Note: the PDK is modified. The flow below ran on ASAP7 with modified .lib files, in which the cells' delays, pin capacitances and power were randomly rescaled. The results are therefore not those of the original ASAP7. The other PDK files (.lef, .gds, wire RC) are unchanged.

[config.mk]
export PLATFORM = asap7
export DESIGN_NAME = vga_sync_gen_flat
export DESIGN_NICKNAME = d
export VERILOG_FILES = /design/src/rtl/vga_sync_if.sv /design/src/rtl/vga_sync_gen.sv /design/src/flat_wrapper.sv
export SDC_FILE = /design/constraint.sdc
export NUM_CORES = 1
export LEC_CHECK = 0
export BUFFER_PORTS_ARGS = -buffer_cell BUFx2_ASAP7_75t_R
export CAP_MARGIN = 15
export CORE_ASPECT_RATIO = 2
export CORE_MARGIN = 3
export CORE_UTILIZATION = 55
export CORNER = WC
export CTS_CLUSTER_SIZE = 40
export DETAILED_ROUTE_END_ITERATION = 16
export HOLD_SLACK_MARGIN = 10.0
export PLACE_DENSITY = 0.8
export SYNTH_ARGS = -nofsm -noshare
export SYNTH_HDL_FRONTEND = slang
export SYNTH_SLANG_ARGS = --single-unit
export WC_NLDM_LIB_FILES = /design/modified/asap7sc7p5t_AO_RVT_SS_nldm_211120.lib /design/modified/asap7sc7p5t_INVBUF_RVT_SS_nldm_220122.lib /design/modified/asap7sc7p5t_OA_RVT_SS_nldm_211120.lib /design/modified/asap7sc7p5t_SIMPLE_RVT_SS_nldm_211120.lib /design/modified/asap7sc7p5t_SEQ_RVT_SS_nldm_220123.lib
[constraint.sdc]
# times in ps, capacitances in fF
create_clock -name clk_25 -period 1910 [get_ports clk_25]
set_clock_uncertainty 5 [all_clocks]
set_input_delay 191 -clock clk_25 [delete_from_list [all_inputs] [get_ports clk_25]]
set_output_delay 191 -clock clk_25 [all_outputs]
set_load 2 [all_outputs]
[src/rtl/vga_sync_if.sv]
// Timing outputs of the VGA sync generator: sync pulses, visible flag,
// current coordinate and line/frame strobes, all registered and mutually aligned.
interface vga_sync_if #(
    parameter int CNT_W = 10
);
    logic             hsync;
    logic             vsync;
    logic             video_on;
    logic [CNT_W-1:0] pixel_x;
    logic [CNT_W-1:0] pixel_y;
    logic             line_start;
    logic             frame_start;

    modport master (
        output hsync, vsync, video_on, pixel_x, pixel_y, line_start, frame_start
    );

    modport slave (
        input hsync, vsync, video_on, pixel_x, pixel_y, line_start, frame_start
    );
endinterface

[src/rtl/vga_sync_gen.sv]
// Horizontal/vertical timing generator for the VGA pixel clock domain.
// Every output is decoded from the next counter values and registered.
module vga_sync_gen #(
    parameter int H_VISIBLE = 640,
    parameter int H_FRONT   = 16,
    parameter int H_SYNC    = 96,
    parameter int H_BACK    = 48,
    parameter int V_VISIBLE = 480,
    parameter int V_FRONT   = 10,
    parameter int V_SYNC    = 2,
    parameter int V_BACK    = 33,
    parameter int CNT_W     = 10
) (
    input  logic       clk_25,
    input  logic       rst,
    vga_sync_if.master vga
);
    localparam int H_TOTAL = H_VISIBLE + H_FRONT + H_SYNC + H_BACK;
    localparam int V_TOTAL = V_VISIBLE + V_FRONT + V_SYNC + V_BACK;

    localparam logic [CNT_W-1:0] H_LAST   = CNT_W'(H_TOTAL - 1);
    localparam logic [CNT_W-1:0] V_LAST   = CNT_W'(V_TOTAL - 1);
    localparam logic [CNT_W-1:0] H_VIS    = CNT_W'(H_VISIBLE);
    localparam logic [CNT_W-1:0] V_VIS    = CNT_W'(V_VISIBLE);
    localparam logic [CNT_W-1:0] HS_START = CNT_W'(H_VISIBLE + H_FRONT);
    localparam logic [CNT_W-1:0] HS_END   = CNT_W'(H_VISIBLE + H_FRONT + H_SYNC);
    localparam logic [CNT_W-1:0] VS_START = CNT_W'(V_VISIBLE + V_FRONT);
    localparam logic [CNT_W-1:0] VS_END   = CNT_W'(V_VISIBLE + V_FRONT + V_SYNC);

    logic [CNT_W-1:0] h_cnt;
    logic [CNT_W-1:0] v_cnt;
    logic [CNT_W-1:0] h_next;
    logic [CNT_W-1:0] v_next;

    logic hsync_d, vsync_d, video_on_d, line_start_d, frame_start_d;
    logic hsync_q, vsync_q, video_on_q, line_start_q, frame_start_q;

    always_comb begin
        h_next = h_cnt + CNT_W'(1);
        v_next = v_cnt;
        if (h_cnt == H_LAST) begin
            h_next = '0;
            v_next = (v_cnt == V_LAST) ? '0 : v_cnt + CNT_W'(1);
        end

        // Decode the coordinate that will be on pixel_x/pixel_y after this edge.
        hsync_d       = !((h_next >= HS_START) && (h_next < HS_END));
        vsync_d       = !((v_next >= VS_START) && (v_next < VS_END));
        video_on_d    = (h_next < H_VIS) && (v_next < V_VIS);
        line_start_d  = (h_next == '0);
        frame_start_d = (h_next == '0) && (v_next == '0);
    end

    // Reset parks on the last coordinate of a frame so release starts at (0,0).
    always_ff @(posedge clk_25) begin
        if (rst) begin
            h_cnt         <= H_LAST;
            v_cnt         <= V_LAST;
            hsync_q       <= 1'b1;
            vsync_q       <= 1'b1;
            video_on_q    <= 1'b0;
            line_start_q  <= 1'b0;
            frame_start_q <= 1'b0;
        end else begin
            h_cnt         <= h_next;
            v_cnt         <= v_next;
            hsync_q       <= hsync_d;
            vsync_q       <= vsync_d;
            video_on_q    <= video_on_d;
            line_start_q  <= line_start_d;
            frame_start_q <= frame_start_d;
        end
    end

    assign vga.pixel_x     = h_cnt;
    assign vga.pixel_y     = v_cnt;
    assign vga.hsync       = hsync_q;
    assign vga.vsync       = vsync_q;
    assign vga.video_on    = video_on_q;
    assign vga.line_start  = line_start_q;
    assign vga.frame_start = frame_start_q;
endmodule

[src/flat_wrapper.sv]
// flat-port wrapper written by rule: the top's interface ports become plain ports
module vga_sync_gen_flat 
#(
    parameter int H_VISIBLE = 640,
    parameter int H_FRONT   = 16,
    parameter int H_SYNC    = 96,
    parameter int H_BACK    = 48,
    parameter int V_VISIBLE = 480,
    parameter int V_FRONT   = 10,
    parameter int V_SYNC    = 2,
    parameter int V_BACK    = 33,
    parameter int CNT_W     = 10
)
  (clk_25, rst, vga_hsync, vga_vsync, vga_video_on, vga_pixel_x, vga_pixel_y, vga_line_start, vga_frame_start);
  vga_sync_if #(.CNT_W(CNT_W)) vga_i ();
  input  logic clk_25;
  input  logic rst;
  output wire logic [$bits(vga_i.hsync)-1:0] vga_hsync;
  output wire logic [$bits(vga_i.vsync)-1:0] vga_vsync;
  output wire logic [$bits(vga_i.video_on)-1:0] vga_video_on;
  output wire logic [$bits(vga_i.pixel_x)-1:0] vga_pixel_x;
  output wire logic [$bits(vga_i.pixel_y)-1:0] vga_pixel_y;
  output wire logic [$bits(vga_i.line_start)-1:0] vga_line_start;
  output wire logic [$bits(vga_i.frame_start)-1:0] vga_frame_start;
  assign vga_hsync = vga_i.hsync;
  assign vga_vsync = vga_i.vsync;
  assign vga_video_on = vga_i.video_on;
  assign vga_pixel_x = vga_i.pixel_x;
  assign vga_pixel_y = vga_i.pixel_y;
  assign vga_line_start = vga_i.line_start;
  assign vga_frame_start = vga_i.frame_start;
  vga_sync_gen #(.H_VISIBLE(H_VISIBLE), .H_FRONT(H_FRONT), .H_SYNC(H_SYNC), .H_BACK(H_BACK), .V_VISIBLE(V_VISIBLE), .V_FRONT(V_FRONT), .V_SYNC(V_SYNC), .V_BACK(V_BACK), .CNT_W(CNT_W)) u_core (.clk_25(clk_25), .rst(rst), .vga(vga_i));
endmodule
[asap7_excerpts/config.mk]
# Excerpt of asap7/config.mk
# The design's config.mk overrides what is set with ?=.
export DONT_USE_CELLS          = *x1p*_ASAP7* *xp*_ASAP7*
export DONT_USE_CELLS          += SDF* ICG*
export IO_PLACER_H             ?= M4
export IO_PLACER_V             ?= M5
export MIN_ROUTING_LAYER       ?= M2
export MIN_CLK_ROUTING_LAYER   ?= M4
export MAX_ROUTING_LAYER       ?= M7
[asap7_excerpts/tech.lef]
# Excerpt of asap7/lef/asap7_tech_1x_201209.lef
LAYER M2
  TYPE ROUTING ;
  DIRECTION HORIZONTAL ;
  WIDTH 0.018 ;
  PITCH 0.045 0.036 ;
END M2
LAYER M3
  TYPE ROUTING ;
  DIRECTION VERTICAL ;
  PITCH 0.036 ;
  WIDTH 0.018 ;
END M3
LAYER M4
  TYPE ROUTING ;
  DIRECTION HORIZONTAL ;
  PITCH 0.048 ;
  WIDTH 0.024 ;
END M4
LAYER M5
  TYPE ROUTING ;
  DIRECTION VERTICAL ;
  PITCH 0.048 ;
  WIDTH 0.024 ;
END M5
LAYER M6
  TYPE ROUTING ;
  DIRECTION HORIZONTAL ;
  PITCH 0.064 ;
  WIDTH 0.032 ;
END M6
LAYER M7
  TYPE ROUTING ;
  DIRECTION VERTICAL ;
  PITCH 0.064 ;
  WIDTH 0.032 ;
  TYPE ROUTING ;
  DIRECTION VERTICAL ;
END M7
# Excerpt of asap7/lef/asap7sc7p5t_28_R_1x_220121a.lef
SITE asap7sc7p5t
  CLASS CORE ;
  SIZE 0.054 BY 0.270 ;
END asap7sc7p5t
[asap7_excerpts/setRC.tcl]
# Excerpt of asap7/setRC.tcl
# Resistance in kohm and capacitance in fF, per um of wire. Final timing uses extracted values instead.
set_layer_rc -layer M2 -resistance 4.62311E-02 -capacitance 1.84542E-01
set_layer_rc -layer M3 -resistance 3.63251E-02 -capacitance 1.53955E-01
set_layer_rc -layer M4 -resistance 2.03083E-02 -capacitance 1.89434E-01
set_layer_rc -layer M5 -resistance 1.93005E-02 -capacitance 1.71593E-01
set_layer_rc -layer M6 -resistance 1.18619E-02 -capacitance 1.76146E-01
set_layer_rc -layer M7 -resistance 1.25311E-02 -capacitance 1.47030E-01
set_wire_rc -signal -resistance 3.23151E-02 -capacitance 1.73323E-01
set_wire_rc -clock -resistance 5.13971E-02 -capacitance 1.44549E-01
[asap7_excerpts/modified/cells.lib]
/* modified .lib: these are not the original PDK's values */
/* Excerpt of the modified library that the flow read. It holds, for a selection of cell families,
   the type with the most instances after synthesis of the first run. Some cells of the worst setup
   path after synthesis of the first run are included. Delay tables are given for some arcs of that
   path, cut to the rows and columns near its slews and loads. Where several tables fit an arc's
   edges, the slowest sets its delay; tables that set no delay on this path are left out. Further
   tables are examples, with their first few index points only. Units and nominal conditions, the
   same in each file, are given once. Other cells, attributes and tables are omitted. */
/* /design/modified/asap7sc7p5t_AO_RVT_SS_nldm_211120.lib (modified) */
library (asap7sc7p5t_AO_RVT_SS_nldm_211120) {
  delay_model : table_lookup;
  capacitive_load_unit (1,ff);
  leakage_power_unit : "1pW";
  time_unit : "1ps";
  voltage_unit : "1V";
  input_threshold_pct_fall : 50;
  input_threshold_pct_rise : 50;
  nom_voltage : 0.63;
  output_threshold_pct_fall : 50;
  output_threshold_pct_rise : 50;
  slew_lower_threshold_pct_fall : 10;
  slew_lower_threshold_pct_rise : 10;
  slew_upper_threshold_pct_fall : 90;
  slew_upper_threshold_pct_rise : 90;
  lu_table_template (delay_template_7x7_x1) {
    variable_1 : input_net_transition;
    variable_2 : total_output_net_capacitance;
  }
  cell (AO21x1_ASAP7_75t_R) {
    area : 0.08748;
    leakage_power () {
      value : 2217.84;
    }
    pin (Y) {
      direction : output;
      function : "(A1 * A2) + (B)";
      timing () {
        related_pin : "A1";
        timing_sense : positive_unate;
        timing_type : combinational;
        cell_rise (delay_template_7x7_x1) {
          index_1 ("5, 10");
          index_2 ("0.72, 1.44");
          values ( \
            "38.0221, 46.113", \
            "39.9678, 48.0635" \
          );
        }
      }
    }
    pin (A1) {
      direction : input;
      capacitance : 0.519651;
    }
    pin (A2) {
      direction : input;
      capacitance : 0.533535;
    }
    pin (B) {
      direction : input;
      capacitance : 0.534432;
    }
  }
}
/* /design/modified/asap7sc7p5t_INVBUF_RVT_SS_nldm_220122.lib (modified) */
library (asap7sc7p5t_INVBUF_RVT_SS_nldm_211120) {
  lu_table_template (delay_template_7x7_x1) {
    variable_1 : input_net_transition;
    variable_2 : total_output_net_capacitance;
  }
  power_lut_template (power_template_7x7_x1) {
    variable_1 : input_transition_time;
    variable_2 : total_output_net_capacitance;
  }
  cell (BUFx2_ASAP7_75t_R) {
    area : 0.0729;
    leakage_power () {
      value : 1508.72;
    }
    pin (Y) {
      direction : output;
      function : "A";
    }
    pin (A) {
      direction : input;
      capacitance : 0.471045;
    }
  }
  cell (BUFx3_ASAP7_75t_R) {
    area : 0.08748;
    pin (Y) {
      direction : output;
      function : "A";
      timing () {
        related_pin : "A";
        timing_sense : positive_unate;
        timing_type : combinational;
        cell_fall (delay_template_7x7_x1) {
          index_1 ("20, 40, 80");
          index_2 ("2.88, 5.76");
          values ( \
            "40.5063, 47.3478", \
            "48.888, 55.7552", \
            "62.0979, 69.2658" \
          );
        }
      }
    }
    pin (A) {
      direction : input;
      capacitance : 0.546568;
    }
  }
  cell (INVx1_ASAP7_75t_R) {
    area : 0.04374;
    leakage_power () {
      value : 876.876;
    }
    pin (Y) {
      direction : output;
      function : "!A";
      timing () {
        related_pin : "A";
        timing_sense : negative_unate;
        timing_type : combinational;
        cell_rise (delay_template_7x7_x1) {
          index_1 ("5, 10, 20");
          index_2 ("0.72, 1.44, 2.88");
          values ( \
            "18.8785, 27.7843, 45.3695", \
            "22.2404, 31.2077, 48.8131", \
            "28.899, 38.0547, 55.6996" \
          );
        }
      }
      internal_power () {
        related_pin : "A";
        rise_power (power_template_7x7_x1) {
          index_1 ("5, 10, 20");
          index_2 ("0.72, 1.44, 2.88");
          values ( \
            "0.0527331, 0.0535472, 0.0541259", \
            "0.0512257, 0.052386, 0.0530682", \
            "0.0494984, 0.0503006, 0.0511555" \
          );
        }
      }
    }
    pin (A) {
      direction : input;
      capacitance : 0.64243;
    }
  }
}
/* /design/modified/asap7sc7p5t_OA_RVT_SS_nldm_211120.lib (modified) */
library (asap7sc7p5t_OA_RVT_SS_nldm_211120) {
  lu_table_template (delay_template_7x7_x1) {
    variable_1 : input_net_transition;
    variable_2 : total_output_net_capacitance;
  }
  cell (OAI21x1_ASAP7_75t_R) {
    area : 0.11664;
    leakage_power () {
      value : 1909.21;
    }
    pin (Y) {
      direction : output;
      function : "(!A1 * !A2) + (!B)";
      timing () {
        related_pin : "A1";
        timing_sense : negative_unate;
        timing_type : combinational;
        cell_rise (delay_template_7x7_x1) {
          index_1 ("5, 10");
          index_2 ("0.72, 1.44, 2.88");
          values ( \
            "18.1345, 23.746, 34.7965", \
            "19.8275, 25.4123, 36.5423" \
          );
        }
      }
    }
    pin (A1) {
      direction : input;
      capacitance : 0.843157;
    }
    pin (A2) {
      direction : input;
      capacitance : 0.716981;
    }
    pin (B) {
      direction : input;
      capacitance : 0.957399;
    }
  }
}
/* /design/modified/asap7sc7p5t_SIMPLE_RVT_SS_nldm_211120.lib (modified) */
library (asap7sc7p5t_SIMPLE_RVT_SS_nldm_211120) {
  lu_table_template (delay_template_7x7_x1) {
    variable_1 : input_net_transition;
    variable_2 : total_output_net_capacitance;
  }
  power_lut_template (power_template_7x7_x1) {
    variable_1 : input_transition_time;
    variable_2 : total_output_net_capacitance;
  }
  cell (AND3x1_ASAP7_75t_R) {
    area : 0.08748;
    leakage_power () {
      value : 1161.01;
    }
    pin (Y) {
      direction : output;
      function : "(A * B * C)";
      timing () {
        related_pin : "A";
        timing_sense : positive_unate;
        timing_type : combinational;
        cell_rise (delay_template_7x7_x1) {
          index_1 ("5, 10");
          index_2 ("0.72, 1.44, 2.88");
          values ( \
            "40.4537, 47.8129, 60.5799", \
            "41.9808, 49.2965, 62.1" \
          );
        }
      }
    }
    pin (A) {
      direction : input;
      capacitance : 0.636455;
    }
    pin (B) {
      direction : input;
      capacitance : 0.592914;
    }
    pin (C) {
      direction : input;
      capacitance : 0.591998;
    }
  }
  cell (NAND2x1_ASAP7_75t_R) {
    area : 0.08748;
    leakage_power () {
      value : 846.517;
    }
    pin (Y) {
      direction : output;
      function : "(!A) + (!B)";
      timing () {
        related_pin : "A";
        timing_sense : negative_unate;
        timing_type : combinational;
        cell_rise (delay_template_7x7_x1) {
          index_1 ("5, 10");
          index_2 ("0.72, 1.44");
          values ( \
            "19.4741, 25.6491", \
            "21.6132, 27.8412" \
          );
        }
      }
    }
    pin (A) {
      direction : input;
      capacitance : 0.712172;
    }
    pin (B) {
      direction : input;
      capacitance : 0.711822;
    }
  }
  cell (NOR2x1_ASAP7_75t_R) {
    area : 0.08748;
    leakage_power () {
      value : 1541.88;
    }
    pin (Y) {
      direction : output;
      function : "(!A * !B)";
      timing () {
        related_pin : "A";
        timing_sense : negative_unate;
        timing_type : combinational;
        cell_rise (delay_template_7x7_x1) {
          index_1 ("5, 10");
          index_2 ("0.72, 1.44");
          values ( \
            "17.7098, 23.6154", \
            "19.7825, 25.732" \
          );
        }
      }
    }
    pin (A) {
      direction : input;
      capacitance : 0.911999;
    }
    pin (B) {
      direction : input;
      capacitance : 0.926984;
    }
  }
  cell (OR3x1_ASAP7_75t_R) {
    area : 0.08748;
    leakage_power () {
      value : 1622.35;
    }
    pin (Y) {
      direction : output;
      function : "(A) + (B) + (C)";
    }
    pin (A) {
      direction : input;
      capacitance : 0.494261;
    }
    pin (B) {
      direction : input;
      capacitance : 0.459813;
    }
    pin (C) {
      direction : input;
      capacitance : 0.460282;
    }
  }
  cell (OR4x1_ASAP7_75t_R) {
    area : 0.10206;
    pin (Y) {
      direction : output;
      function : "(A) + (B) + (C) + (D)";
      timing () {
        related_pin : "A";
        timing_sense : positive_unate;
        timing_type : combinational;
        cell_fall (delay_template_7x7_x1) {
          index_1 ("10, 20, 40, 80");
          index_2 ("0.72, 1.44");
          values ( \
            "94.2269, 105.986", \
            "97.4075, 109.133", \
            "106.464, 118.171", \
            "125.11, 137.103" \
          );
        }
      }
      timing () {
        related_pin : "C";
        timing_sense : positive_unate;
        timing_type : combinational;
        cell_fall (delay_template_7x7_x1) {
          index_1 ("40, 80");
          index_2 ("0.72, 1.44");
          values ( \
            "115.614, 127.335", \
            "127.529, 139.444" \
          );
        }
      }
    }
    pin (A) {
      direction : input;
      capacitance : 0.498589;
    }
    pin (B) {
      direction : input;
      capacitance : 0.458892;
    }
    pin (C) {
      direction : input;
      capacitance : 0.455268;
    }
    pin (D) {
      direction : input;
      capacitance : 0.472451;
    }
  }
  cell (OR5x1_ASAP7_75t_R) {
    area : 0.11664;
    pin (Y) {
      direction : output;
      function : "(A) + (B) + (C) + (D) + (E)";
      timing () {
        related_pin : "E";
        timing_sense : positive_unate;
        timing_type : combinational;
        cell_fall (delay_template_7x7_x1) {
          index_1 ("20, 40, 80");
          index_2 ("0.72, 1.44");
          values ( \
            "137.107, 150.278", \
            "142.842, 156.006", \
            "152.469, 165.584" \
          );
        }
      }
    }
    pin (A) {
      direction : input;
      capacitance : 0.434752;
    }
    pin (B) {
      direction : input;
      capacitance : 0.391265;
    }
    pin (C) {
      direction : input;
      capacitance : 0.389875;
    }
    pin (D) {
      direction : input;
      capacitance : 0.391027;
    }
    pin (E) {
      direction : input;
      capacitance : 0.424503;
    }
  }
  cell (XNOR2x2_ASAP7_75t_R) {
    area : 0.16038;
    leakage_power () {
      value : 2328.77;
    }
    pin (Y) {
      direction : output;
      function : "(A * B) + (!A * !B)";
      timing () {
        related_pin : "B";
        timing_sense : positive_unate;
        timing_type : combinational;
        when : "A";
        cell_fall (delay_template_7x7_x1) {
          index_1 ("40, 80");
          index_2 ("1.44, 2.88");
          values ( \
            "59.5609, 66.4423", \
            "69.5047, 76.5802" \
          );
        }
      }
      internal_power () {
        related_pin : "B";
        when : "!A";
        rise_power (power_template_7x7_x1) {
          index_1 ("5, 10, 20");
          index_2 ("1.44, 2.88, 5.76");
          values ( \
            "0.349179, 0.35416, 0.358983", \
            "0.345983, 0.35086, 0.355701", \
            "0.342832, 0.347737, 0.352602" \
          );
        }
      }
    }
    pin (A) {
      direction : input;
      capacitance : 1.01045;
    }
    pin (B) {
      direction : input;
      capacitance : 0.961846;
    }
  }
}
/* /design/modified/asap7sc7p5t_SEQ_RVT_SS_nldm_220123.lib (modified) */
library (asap7sc7p5t_SEQ_RVT_SS_nldm_220123) {
  lu_table_template (delay_template_7x7) {
    variable_1 : input_net_transition;
    variable_2 : total_output_net_capacitance;
  }
  power_lut_template (passive_power_template_7x1) {
    variable_1 : input_transition_time;
  }
  cell (DFFHQNx1_ASAP7_75t_R) {
    area : 0.2916;
    leakage_power () {
      value : 3022.31;
    }
    pin (QN) {
      direction : output;
      function : "IQN";
      timing () {
        related_pin : "CLK";
        timing_sense : non_unate;
        timing_type : rising_edge;
        cell_fall (delay_template_7x7) {
          index_1 ("5, 10");
          index_2 ("2.88, 5.76");
          values ( \
            "167.109, 202.333", \
            "170.48, 205.713" \
          );
        }
      }
    }
    pin (CLK) {
      direction : input;
      capacitance : 0.401974;
      internal_power () {
        when : "(!D * !QN)";
        fall_power (passive_power_template_7x1) {
          index_1 ("5, 10, 20");
          values ( \
            "0.261755, 0.260535, 0.258159" \
          );
        }
      }
    }
    pin (D) {
      direction : input;
      capacitance : 0.472253;
    }
    ff (IQN,IQNN) {
      clocked_on : "CLK";
      next_state : "!D";
    }
  }
}
# results with the modified .lib
Word-level counts from Yosys, hierarchy flattened
Index checks and enable logic that the tools add are counted.
Storage, ports and cells
  register bits after elaboration: 25
  latch bits: 0
  memory bits (writable): 0
  bits in read-only memories: 0
  input bits: 2
  output and inout port bits: 25
  logic and storage cells: 28
  memories: 0
Operators by class
  add/subtract/negate cells: 2
  $mul: 0
  div/mod/pow operators: 0
  order comparisons: 6
  eq/ne operators: 2
  shift operators: 0
  multiplexer cells: 3
  bitwise operators: 0
  reductions and logical operators: 8
Operators by type and width (number)
  2-to-1 mux 10 bit: 3
  adder 10 x 1 -> 10 bit, second input constant: 2
  equality test 10 bit, second input constant: 2
  zero test 10 bit: 2
  < comparator 10 bit, second input constant: 2
  < comparator 10 x 9 -> 1 bit, second input constant: 2
  greater-or-equal comparator 10 bit, second input constant: 1
  greater-or-equal comparator 10 x 9 -> 1 bit, second input constant: 1
  logical AND 1 bit: 4
  zero test 1 bit: 2

Logic depth before layout (Yosys ltp)
Gate-level depths: netlist of the first run.
  word-level depth: 6
  mapped depth: 8
  depth with buffers taken out: 6

Worst setup path after synthesis of the first run
Ideal clock, no wire load.
  path type: register to register
  from: register u_core.h_cnt[0] (netlist: u_core.vga.pixel_x[0])
  to: register u_core.vsync_q (netlist: u_core.vga.vsync)
  library setup time: 20.1 ps
  data arrival time: 933.6 ps
  required time: 1884.9 ps
  setup slack: 951.3 ps
  stages on the path, launching flop included: 9
  path buffers: 2
  period minus slack after synthesis: 958.7 ps
  cells stage by stage: DFFHQNx1 > OR5x1 > BUFx3 > OR4x1 > BUFx3 > OR5x1 > XNOR2x2 > OR3x1 > OR4x1
Between the ends
  word-level cells in the longest chain between the ends: 5
  elaborated cells on any way between the ends: 6
  those cells by class: order compare: 2; eq/ne: 1; mux: 1; reduce/logical: 2
Ends and longest elaborated chain
  start, declared: line vga_sync_gen.sv:30  | logic [CNT_W-1:0] h_cnt;
  start signal, assigned: line vga_sync_gen.sv:65  | h_cnt <= h_next;
  equality test 10 bit (*): line vga_sync_gen.sv:41  | if (h_cnt == H_LAST) begin
  2-to-1 mux 10 bit (*): line vga_sync_gen.sv:41
  greater-or-equal comparator 10 x 9 -> 1 bit or < comparator 10 x 9 -> 1 bit (tied branches): line vga_sync_gen.sv:48  | vsync_d = !((v_next >= VS_START) && (v_next < VS_END));
  logical AND 1 bit (*): line vga_sync_gen.sv:48
  zero test 1 bit (*): line vga_sync_gen.sv:48
  end signal, assigned: line vga_sync_gen.sv:68  | vsync_q <= vsync_d;
  end, declared: line vga_sync_gen.sv:36  | logic hsync_q, vsync_q, video_on_q, line_start_q, frame_start_q;
Every way passes the cells marked *; elsewhere a longest branch is shown, timed or not.
A chain may end at the register's enable or synchronous reset.

Worst setup path after layout of the first run
Ends and elaborated chain as after synthesis.

Cells and area after synthesis of the first run, for the excerpt's cell types
Instances and area
  INVx1: number 31, area of all instances 1.356 um^2
  DFFHQNx1: number 25, area of all instances 7.290 um^2
  OR3x1: number 10, area of all instances 0.875 um^2
  AO21x1: number 9, area of all instances 0.787 um^2
  XNOR2x2: number 8, area of all instances 1.283 um^2
  NAND2x1: number 8, area of all instances 0.700 um^2
  BUFx2: number 8, area of all instances 0.583 um^2
  NOR2x1: number 7, area of all instances 0.612 um^2
  OAI21x1: number 6, area of all instances 0.700 um^2
  AND3x1: number 6, area of all instances 0.525 um^2
  OR4x1: number 5, area of all instances 0.510 um^2
  OR5x1: number 4, area of all instances 0.467 um^2
  BUFx3: number 2, area of all instances 0.175 um^2
  other types (10): number 30, area of all instances 3.178 um^2
  all cells: number 159, area of all instances 19.041 um^2

Worst setup path after synthesis of the first run, arc by arc
Ideal clock, no wire load.
Start of the path
  path type: register to register
  clock arrival at the launching flip-flop: 0.0 ps
Arc by arc
  DFFHQNx1: pins CLK->QN, edge in and out rise->fall, input slew 0.0 ps, load capacitance 2.96 fF, arc delay 164.7 ps
  OR5x1: pins B->Y, edge in and out fall->fall, input slew 103.1 ps, load capacitance 0.55 fF, arc delay 147.4 ps
  BUFx3: pins A->Y, edge in and out fall->fall, input slew 47.6 ps, load capacitance 5.10 fF, arc delay 56.7 ps
  OR4x1: pins A->Y, edge in and out fall->fall, input slew 30.4 ps, load capacitance 0.55 fF, arc delay 99.3 ps
  BUFx3: pins A->Y, edge in and out fall->fall, input slew 39.5 ps, load capacitance 5.16 fF, arc delay 54.1 ps
  OR5x1: pins E->Y, edge in and out fall->fall, input slew 30.1 ps, load capacitance 0.87 fF, arc delay 142.7 ps
  XNOR2x2: pins B->Y, edge in and out fall->fall, input slew 55.0 ps, load capacitance 1.69 fF, arc delay 64.5 ps
  OR3x1: pins B->Y, edge in and out fall->fall, input slew 27.3 ps, load capacitance 1.03 fF, arc delay 92.2 ps
  OR4x1: pins C->Y, edge in and out fall->fall, input slew 41.2 ps, load capacitance 0.47 fF, arc delay 111.8 ps
End of the path
  data arrival time: 933.6 ps
  required time: 1884.9 ps
  setup slack: 951.3 ps

# results with the modified .lib
==> impl_metrics.csv, run 1 <==
group,metric,value,unit
grt,m3_usage,0.0819,
critical_path,required,2001,ps
min_path,worstHoldPathType,"in -> reg",
timing,fin_crit_sh,0.576,
logic_synthesis,netlist_area,19.0,um^2
logic_synthesis,syn_nets,161,
floorplanning,rows,29,
timing,setup_violations,0,
drt,route.m4.wl,42,um
timing,slew_headroom,0.362,
logic_synthesis,ys_seq_area_frac,0.383,
clock_network,cts_resized,0,
drt,wire_per_inst,1.68,um
logic_synthesis,synthCells,159,
grt,grt_pass1_vias,1297,
place,portBuffers,26,
timing,worstMarginPinSlew,204,ps
critical_path,regToRegSetupSlack,810,ps
floorplanning,dieWidth,10.2,um
logic_synthesis,synth-main-ff-cell,"DFFHQNx1",
drt,vias_per_cell,5.72,
critical_path,worst-path-max-fanout,8,
timing,max_freq,0.909,GHz
logic_synthesis,synth_area_leaders,"DFFHQNx1, INVx1, XNOR2x2, OR3x1, AO21x1",
drt,drc,0,
cells_and_area,syn_to_final_growth,16.8,%
run_status,run_status,"completed",
grt,m4_usage,0.0187,
timing,grt_setup_unrepaired,"no",
floorplanning,ioPinCount,27,
grt,grt_max_degree,14,
logic_synthesis,yosys.area.top_type_share,0.383,
timing,slew_viol_final,0,
drt,drt_iter0_drc,51,
cells_and_area,fill_cells,176,
place,gp_congestion,0.499,
clock_network,postCtsSetupBuffers,0,
timing,finalSetupTns,0,ps
place,dp_cells,234,
pwr,vdd_ir_drop_max,415,uV
floorplanning,initial_utilization,0.593,
critical_path,crit_path_end_kind,"flip-flop",
drt,wl_m2,105,um
clock_network,cts_buffers,3,
grt,grt_use_total,0.0334,
grt,overflow,0,
clock_network,ctsHoldBuffers,0,
floorplanning,die_area,145,um^2
grt,grt_pass1_wl,622,um
pwr,p_leak,275,nW
critical_path,worstPathArrival,1190,ps
clock_network,cts_buffer_depth,2,
place,hpwl,335,um
logic_synthesis,yosysMostFrequentCell,"INVx1",
critical_path,critical_path_class,"reg -> reg",
logic_synthesis,yosys_warnings,1,
logic_synthesis,ys_types,23,
critical_path,worstSetupStartpointType,"flip-flop",
clock_network,cts-root-buf,"BUFx2",
cells_and_area,final_core_util,0.692,
drt,vias,1362,
timing,hold_viol,0,
drt,ant_nets,0,
logic_synthesis,synth_common_cells,"INVx1, DFFHQNx1, OR3x1",
logic_synthesis,postSynth.asyncResetShare,0,
cells_and_area,fin_cells,238,
pwr,powerDensity,1110,mW/mm^2
cells_and_area,layout-drive-gt1-share,0.322,
logic_synthesis,synth-seq-cells,25,
drt,dr.pass1.iters,4,
clock_network,tritoncts,"built",
cells_and_area,antenna_cells,0,
clock_network,clkLatencyLatePin,88,ps
clock_network,cts_max_level,1,
grt,use_m2,0.0474,
logic_synthesis,synth.largest_area_cell,"DFFHQNx1",
floorplanning,die_y,14.3,um
floorplanning,core_area,32.1,um^2
clock_network,clock-sinks,25,
job,cap_viol_max_count,0,
cells_and_area,final_nets,183,
drt,drt-total-wl,399,um
drt,dr_wl_m3,233,um
grt,top_usage_layer,"M3",
clock_network,cts.clk_slew.worst_paths,71,ps
timing,min_period,1100,ps
logic_synthesis,syn_area_per_cell,0.120,um^2
==> final timing paths <==
kind                                             from                     to  cells after the start
worst max-delay path            u_core.vga.pixel_x[0]       u_core.vga.vsync                      6
worst min-delay path                              rst  u_core.vga.pixel_y[1]                      2
worst max register to register  u_core.vga.pixel_x[0]       u_core.vga.vsync                      6
worst min register to register  u_core.vga.pixel_y[0]  u_core.vga.pixel_y[0]                      1
==> registers in the layout, summed over array words and instances, names as in the netlist <==
register                count
u_core.vga.video_on         1
u_core.vga.pixel_x         10
u_core.vga.frame_start      1
u_core.vga.vsync            1
u_core.vga.pixel_y         10
u_core.vga.hsync            1
u_core.vga.line_start       1
==> logic make-up (layout without fill, tap and decap cells) <==
family | after synthesis | after routing | share of synthesized area
simple gates | 63 | 63 | 0.316
buf+inv | 41 | 62 | 0.111
flops | 25 | 25 | 0.383
compound gates | 22 | 22 | 0.123
xor+xnor | 8 | 8 | 0.0674
==> cell usage in the layout (no fill, tap or decap), types with 3 or more instances in the layout <==
cell and instances:
AND3x1 6, INVx1 31, OR5x1 4, XNOR2x2 8, AO21x1 9, NAND2x1 8, OAI21x1 6, OR4x1 5
AND4x1 5, NOR2x1 7, BUFx2 30, OR2x2 9, AND2x2 5, OA211x2 3, DFFHQNx1 25, OR3x1 10
==> layer usage <==
metal,part of all wire,vias to the layer above
M1,-,557
M2,0.26,706
M3,0.58,71
M4,0.11,28
M5,0.045,0
M6,0,0
M7,0,-
==> power by group <==
group	total, W	switching, W	internal, W
clock	0.00000432	0.00000330	0.00000101
combinational	0.0000103	0.00000622	0.00000392
sequential	0.0000100	0.00000161	0.00000835
==> cell type report <==
type	count	area, um^2	share of cell area
Timing Repair Buffer	27	1.98	0.0891
Sequential cell	25	7.29	0.328
Clock buffer	4	0.292	0.0131
Inverter	31	1.36	0.0609
Multi-Input combinational cell	93	9.64	0.433
Tap cell	58	1.69	0.0760
==> stage by stage <==
step | hold slack (ps) | power [W] | instance area [um^2] | worst slack, ps
after floorplan | 172 | 0.0000185 | 19.0 | 951
after global placement | 189 | 0.0000206 | 22.0 | 846
after detailed placement | 190 | 0.0000207 | 22.0 | 829
after CTS | 134 | 0.0000247 | 22.2 | 814
after global routing | 130 | 0.0000258 | 22.2 | 784
final | 134 | 0.0000247 | 22.2 | 810
==> critical path, cell delays in order, from the launching register on <==
cell and delay (ps):
DFFHQNx1 212, OR5x1 225, OR4x1 214, OR3x1 161
XNOR2x2 77, OR3x1 98, OR4x1 114
Power figures use the tool's default switching activity.
==> run 2, diff against run 1 <==
- ABC_AREA: default -> 1
- PLACE_DENSITY: 0.8 -> 0.78
- clock period: 1910 -> 1140 ps (I/O delays scaled with it)
# results with the modified .lib
==> impl_metrics.csv, run 2 <==
group,metric,value,unit
logic_synthesis,synth_area_leaders,"DFFHQNx1, NAND2x2, OAI21x1, NAND2x1, NOR2x1",
clock_network,cts_buffer_depth,2,
critical_path,crit_path_end_kind,"flip-flop",
floorplanning,core_area,45.4,um^2
logic_synthesis,netlist_area,26.0,um^2
pwr,combPwrFrac,0.581,
logic_synthesis,synthCells,203,
drt,vias_per_cell,5.07,
floorplanning,die_area,171,um^2
cells_and_area,layout_commonest_cell,"BUFx2",
timing,hold_ws,21.8,ps
timing,setup_violations,0,
logic_synthesis,yosys_warnings,1,
place,portBuffers,26,
timing,slew_headroom,0.445,
drt,dr_wl_m3,272,um
floorplanning,dieWidth,10.9,um
pwr,powerDensity,1970,mW/mm^2
logic_synthesis,postSynth.asyncResetShare,0,
drt,route.m4.wl,36,um
place,dp_cells,296,
logic_synthesis,synth-seq-cells,25,
timing,worstMarginPinSlew,178,ps
logic_synthesis,syn_area_per_cell,0.128,um^2
pwr,switchingPower,0.0000315,W
drt,wire_per_inst,1.53,um
cells_and_area,final_nets,233,
pwr,pwr-share-seq,0.295,
critical_path,required,1190,ps
pwr,p_leak,334,nW
critical_path,critical_path_class,"reg -> reg",
logic_synthesis,yosysMostFrequentCell,"DFFHQNx1",
floorplanning,ioPinCount,27,
cells_and_area,layout-drive-gt1-share,0.443,
drt,maxUsedRoutingLayer,"M5",
timing,max_freq,1.31,GHz
critical_path,startpoint,"u_core.vga.pixel_x[4]",
floorplanning,die_y,15.7,um
timing,grt_setup_unrepaired,"no",
drt,wl_m2,130,um
clock_network,postCtsSetupBuffers,0,
logic_synthesis,ys_seq_area_frac,0.280,
grt,grt_pass1_vias,1615,
timing,fin_crit_sh,0.672,
cells_and_area,final_core_util,0.657,
floorplanning,initial_utilization,0.573,
place,post_dp_cell_area,29.6,um^2
run_status,run_status,"completed",
clock_network,cts.clk_slew.worst_paths,73,ps
critical_path,worstSetupStartpointType,"flip-flop",
grt,grt_pass1_wl,756,um
cells_and_area,multi_input_area,16.1,um^2
job,cap_viol_max_count,0,
critical_path,worst-path-max-fanout,13,
grt,grt_use_total,0.0339,
timing,min_period,766,ps
timing,hold_viol,0,
logic_synthesis,ys_types,28,
cells_and_area,final_cell_mix,"BUFx2, DFFHQNx1, INVx1",
clock_network,ctsHoldBuffers,0,
drt,drc,0,
cells_and_area,fill_cells,272,
clock_network,clock-sinks,25,
clock_network,tritoncts,"built",
cells_and_area,syn_to_final_growth,14.7,%
critical_path,reg2reg_depth,10,
cells_and_area,antenna_cells,0,
logic_synthesis,synth.largest_area_cell,"DFFHQNx1",
timing,finalSetupTns,0,ps
grt,overflow,0,
drt,dr.pass1.iters,3,
cells_and_area,regArea,7.29,um^2
pwr,clkPwrFrac,0.124,
timing,slew_viol_final,0,
clock_network,clkLatencyLatePin,88,ps
clock_network,cts-root-buf,"BUFx2",
place,hpwl,406,um
logic_synthesis,yosys.area.top_type_share,0.280,
drt,drt-total-wl,459,um
logic_synthesis,syn_nets,205,
clock_network,cts_resized,0,
cells_and_area,fin_cells,300,
grt,grt_max_degree,19,
clock_network,cts_buffers,3,
drt,vias,1520,
min_path,worstHoldPathType,"in -> reg",
critical_path,endpoint,"u_core.vga.vsync",
pwr,switching_share,0.535,
drt,drt_iter0_drc,30,
critical_path,rr_endpoint,"u_core.vga.vsync",
critical_path,regToRegSetupSlack,374,ps
cells_and_area,fin_area,29.9,um^2
drt,ant_nets,0,
floorplanning,rows,35,
critical_path,worstPathArrival,816,ps
clock_network,cts_max_level,1,
critical_path,reg2reg_from,"u_core.vga.pixel_x[4]",
pwr,vdd_ir_drop_max,816,uV
logic_synthesis,synth-main-ff-cell,"DFFHQNx1",
logic_synthesis,synth_common_cells,"DFFHQNx1, INVx1, NAND2x1",
pwr,cellInternalPower,0.0000270,W
place,gp_congestion,0.495,
run 2: cell types whose count changed in the layout (fill, tap and decap cells not counted), sizes merged, moves of 9 or more:
cell,before,now
OAI21,6,20
NAND3,1,10
INV,31,41
NOR2,7,24
OR3,10,0
NAND2,8,40
run 2: cells by family after synthesis:
logic type / after synthesis / share of synthesized area
AND/OR/NAND/NOR: 96 / 0.442
XOR/XNOR: 8 / 0.0493
flip-flops: 25 / 0.280
buffers and inverters: 45 / 0.102
AO/OA/AOI/OAI: 29 / 0.127
run 2: routing by layer:
metal,vias up,track usage
M4,17,0.0155
M1,661,-
M5,0,0.0118
M7,-,0
M2,798,0.0513
M6,0,0
M3,44,0.0837
run 2: worst min-delay path by stage:
| stage | end | startpoint | cells past startpoint |
|---|---|---|---|
| global route | u_core.vga.pixel_x[5] | rst | 2 |
| finish | u_core.vga.pixel_x[5] | rst | 2 |
| global placement | u_core.vga.pixel_x[5] | rst | 2 |
| floorplan | u_core.vga.pixel_x[5] | rst | 1 |
| detailed placement | u_core.vga.pixel_x[5] | rst | 2 |
| CTS | u_core.vga.pixel_x[5] | rst | 2 |
run 2: critical path, cell delays in order (launching register included):
cell and delay [ps]:
DFFHQNx1 238, INVx4 55, NAND2x2 54, INVx3 47
NAND3x2 98, OAI21x1 60, NAND2x2 49, INVx2 37
NAND2x2 31, NOR2x2 33, NAND2x2 22
run 2: power by group through the flow:
stage / Combinational (W) / Clock [W] / Sequential, W
floorplan: 0.0000299 / 0 / 0.0000176
global placement: 0.0000345 / 0 / 0.0000179
detailed placement: 0.0000349 / 0 / 0.0000179
CTS: 0.0000350 / 0.00000748 / 0.0000174
global route: 0.0000367 / 0.00000799 / 0.0000177
finish: 0.0000342 / 0.00000728 / 0.0000174
run 2: final cells by class:
cell class,count,share of cell area
repair buffers,27,0.0664
clock buffers,4,0.00977
flip-flops and latches,25,0.244
multi-input cells,133,0.539
well taps,70,0.0684
inverters,41,0.0728
run 2: metrics by stage:
step | power, W | setup slack (ps)
detailed placement | 0.0000528 | 392
global placement | 0.0000524 | 405
floorplan | 0.0000476 | 452
CTS | 0.0000599 | 374
global route | 0.0000624 | 345
finish | 0.0000589 | 374
==> run 3, diff against run 2 <==
- ABC_AREA: 1 -> 0
- PLACE_DENSITY: 0.78 -> 0.8
- clock period: 1140 -> 715 ps (I/O delays scaled with it)
# results with the modified .lib
==> impl_metrics.csv, run 3 (synthesized netlist as in run 1, its figures left out) <==
group,metric,value,unit
clock_network,cts_max_level,1,
critical_path,startpoint,"u_core.vga.pixel_x[3]",
grt,grt_pass1_vias,1608,
critical_path,required,806,ps
clock_network,clock-sinks,25,
timing,grt_setup_unrepaired,"yes",
run_status,violations,"setup timing",
timing,min_period,914,ps
floorplanning,dieWidth,10.2,um
place,hpwl,402,um
min_path,worstHoldPathType,"in -> reg",
clock_network,cts_buffers,3,
floorplanning,rows,29,
floorplanning,die_area,145,um^2
drt,wire_per_inst,1.70,um
clock_network,cts.clk_slew.worst_paths,75,ps
cells_and_area,final_nets,241,
job,cap_viol_max_count,0,
cells_and_area,syn_to_final_growth,44.7,%
critical_path,crit_path_end_kind,"flip-flop",
drt,vias,1617,
grt,grt_use_total,0.0418,
timing,finalSetupTns,-1228,ps
timing,slew_headroom,0.468,
drt,drt_iter0_drc,37,
critical_path,reg2reg_from,"u_core.vga.pixel_x[3]",
cells_and_area,layout_commonest_cell,"BUFx3",
pwr,vdd_ir_drop_max,960,uV
timing,max_freq,1.09,GHz
timing,slew_viol_final,0,
timing,worst_slack,-199,ps
drt,drt-total-wl,503,um
drt,vias_per_cell,5.46,
place,dp_cells,277,
timing,fin_crit_sh,1.28,
floorplanning,initial_utilization,0.593,
drt,drc,0,
cells_and_area,fin_cells,296,
drt,dr.pass1.iters,2,
cells_and_area,layout-drive-gt1-share,0.496,
critical_path,critical_path_class,"reg -> reg",
cells_and_area,antenna_cells,0,
timing,worstMarginPinSlew,170,ps
place,portBuffers,26,
floorplanning,core_area,32.1,um^2
floorplanning,die_y,14.3,um
floorplanning,ioPinCount,27,
critical_path,worst-path-max-fanout,4,
min_path,timing.hold.worst.start,"rst",
drt,ant_nets,0,
clock_network,cts-root-buf,"BUFx2",
pwr,powerDensity,2780,mW/mm^2
clock_network,tritoncts,"built",
cells_and_area,final_cell_mix,"BUFx3, BUFx2, INVx1",
grt,grt_max_degree,14,
pwr,p_leak,385,nW
timing,hold_ws,39.4,ps
grt,overflow,0,
timing,hold_viol,0,
run_status,run_status,"finished with violations",
grt,grt_pass1_wl,767,um
clock_network,cts_buffer_depth,2,
critical_path,worstPathArrival,1004,ps
timing,setup_violations,15,
place,gp_congestion,0.530,
clock_network,clkLatencyLatePin,90,ps
critical_path,worstSetupStartpointType,"flip-flop",
## run 3: layout make-up
class                           instances  area [um^2]
Fill cell                             139         4.58
Tap cell                               58         1.69
Multi-Input combinational cell         93         9.70
Timing Repair Buffer                   85         7.22
Clock buffer                            4        0.292
Inverter                               31         1.37
Sequential cell                        25         7.29
## run 3: power breakdown
group	internal, W	switching, W
Combinational	0.0000177	0.0000226
Clock	0.00000271	0.00000913
Sequential	0.0000223	0.00000183
## run 3: worst max-delay path, stage by stage (launching register included)
cell and delay (ps):
DFFHQNx1 177, OR5x1 158, OR4x1 138, OR5x1 157, XNOR2x2 67, OR3x1 103
OR4x1 114
## run 3: final timing paths
check / cells past startpoint / slack [ps] / to
setup reg to reg: 6 / -199 / u_core.vga.vsync
hold reg to reg: 2 / 188 / u_core.vga.pixel_y[0]
hold / removal: 3 / 39 / u_core.vga.pixel_y[8]
setup / recovery: 6 / -199 / u_core.vga.vsync
## run 3: routing by layer
metal	GRT usage	wire length [um]	vias to the layer above
M1	-	-	673
M2	0.0569	132	859
M3	0.107	310	63
M4	0.0213	45	22
M5	0.0132	14	0
M6	0	0	0
M7	0	0	-
## run 3: what timing repair did
item                                    in CTS  in global routing
endpoints found under the hold margin        0                  3
gates resized for setup                      1                  3
hold buffers                                 0                  1
setup buffers                               10                  8
endpoints found under the setup margin      13                 16
pin swaps                                   16                 18
## run 3: through the flow
| stage | cell area, um^2 | total power, W | util | worst slack, ps |
|---|---|---|---|---|
| 2_1_floorplan | 19.0 | 0.0000489 | - | -243 |
| 3_3_place_gp | 25.8 | 0.0000627 | 0.802 | -162 |
| 3_5_place_dp | 25.8 | 0.0000635 | 0.802 | -180 |
| 4_1_cts | 27.0 | 0.0000759 | 0.840 | -184 |
| 5_1_grt | 27.6 | 0.0000803 | 0.858 | -206 |
| 6_report | 27.6 | 0.0000766 | 0.858 | -199 |
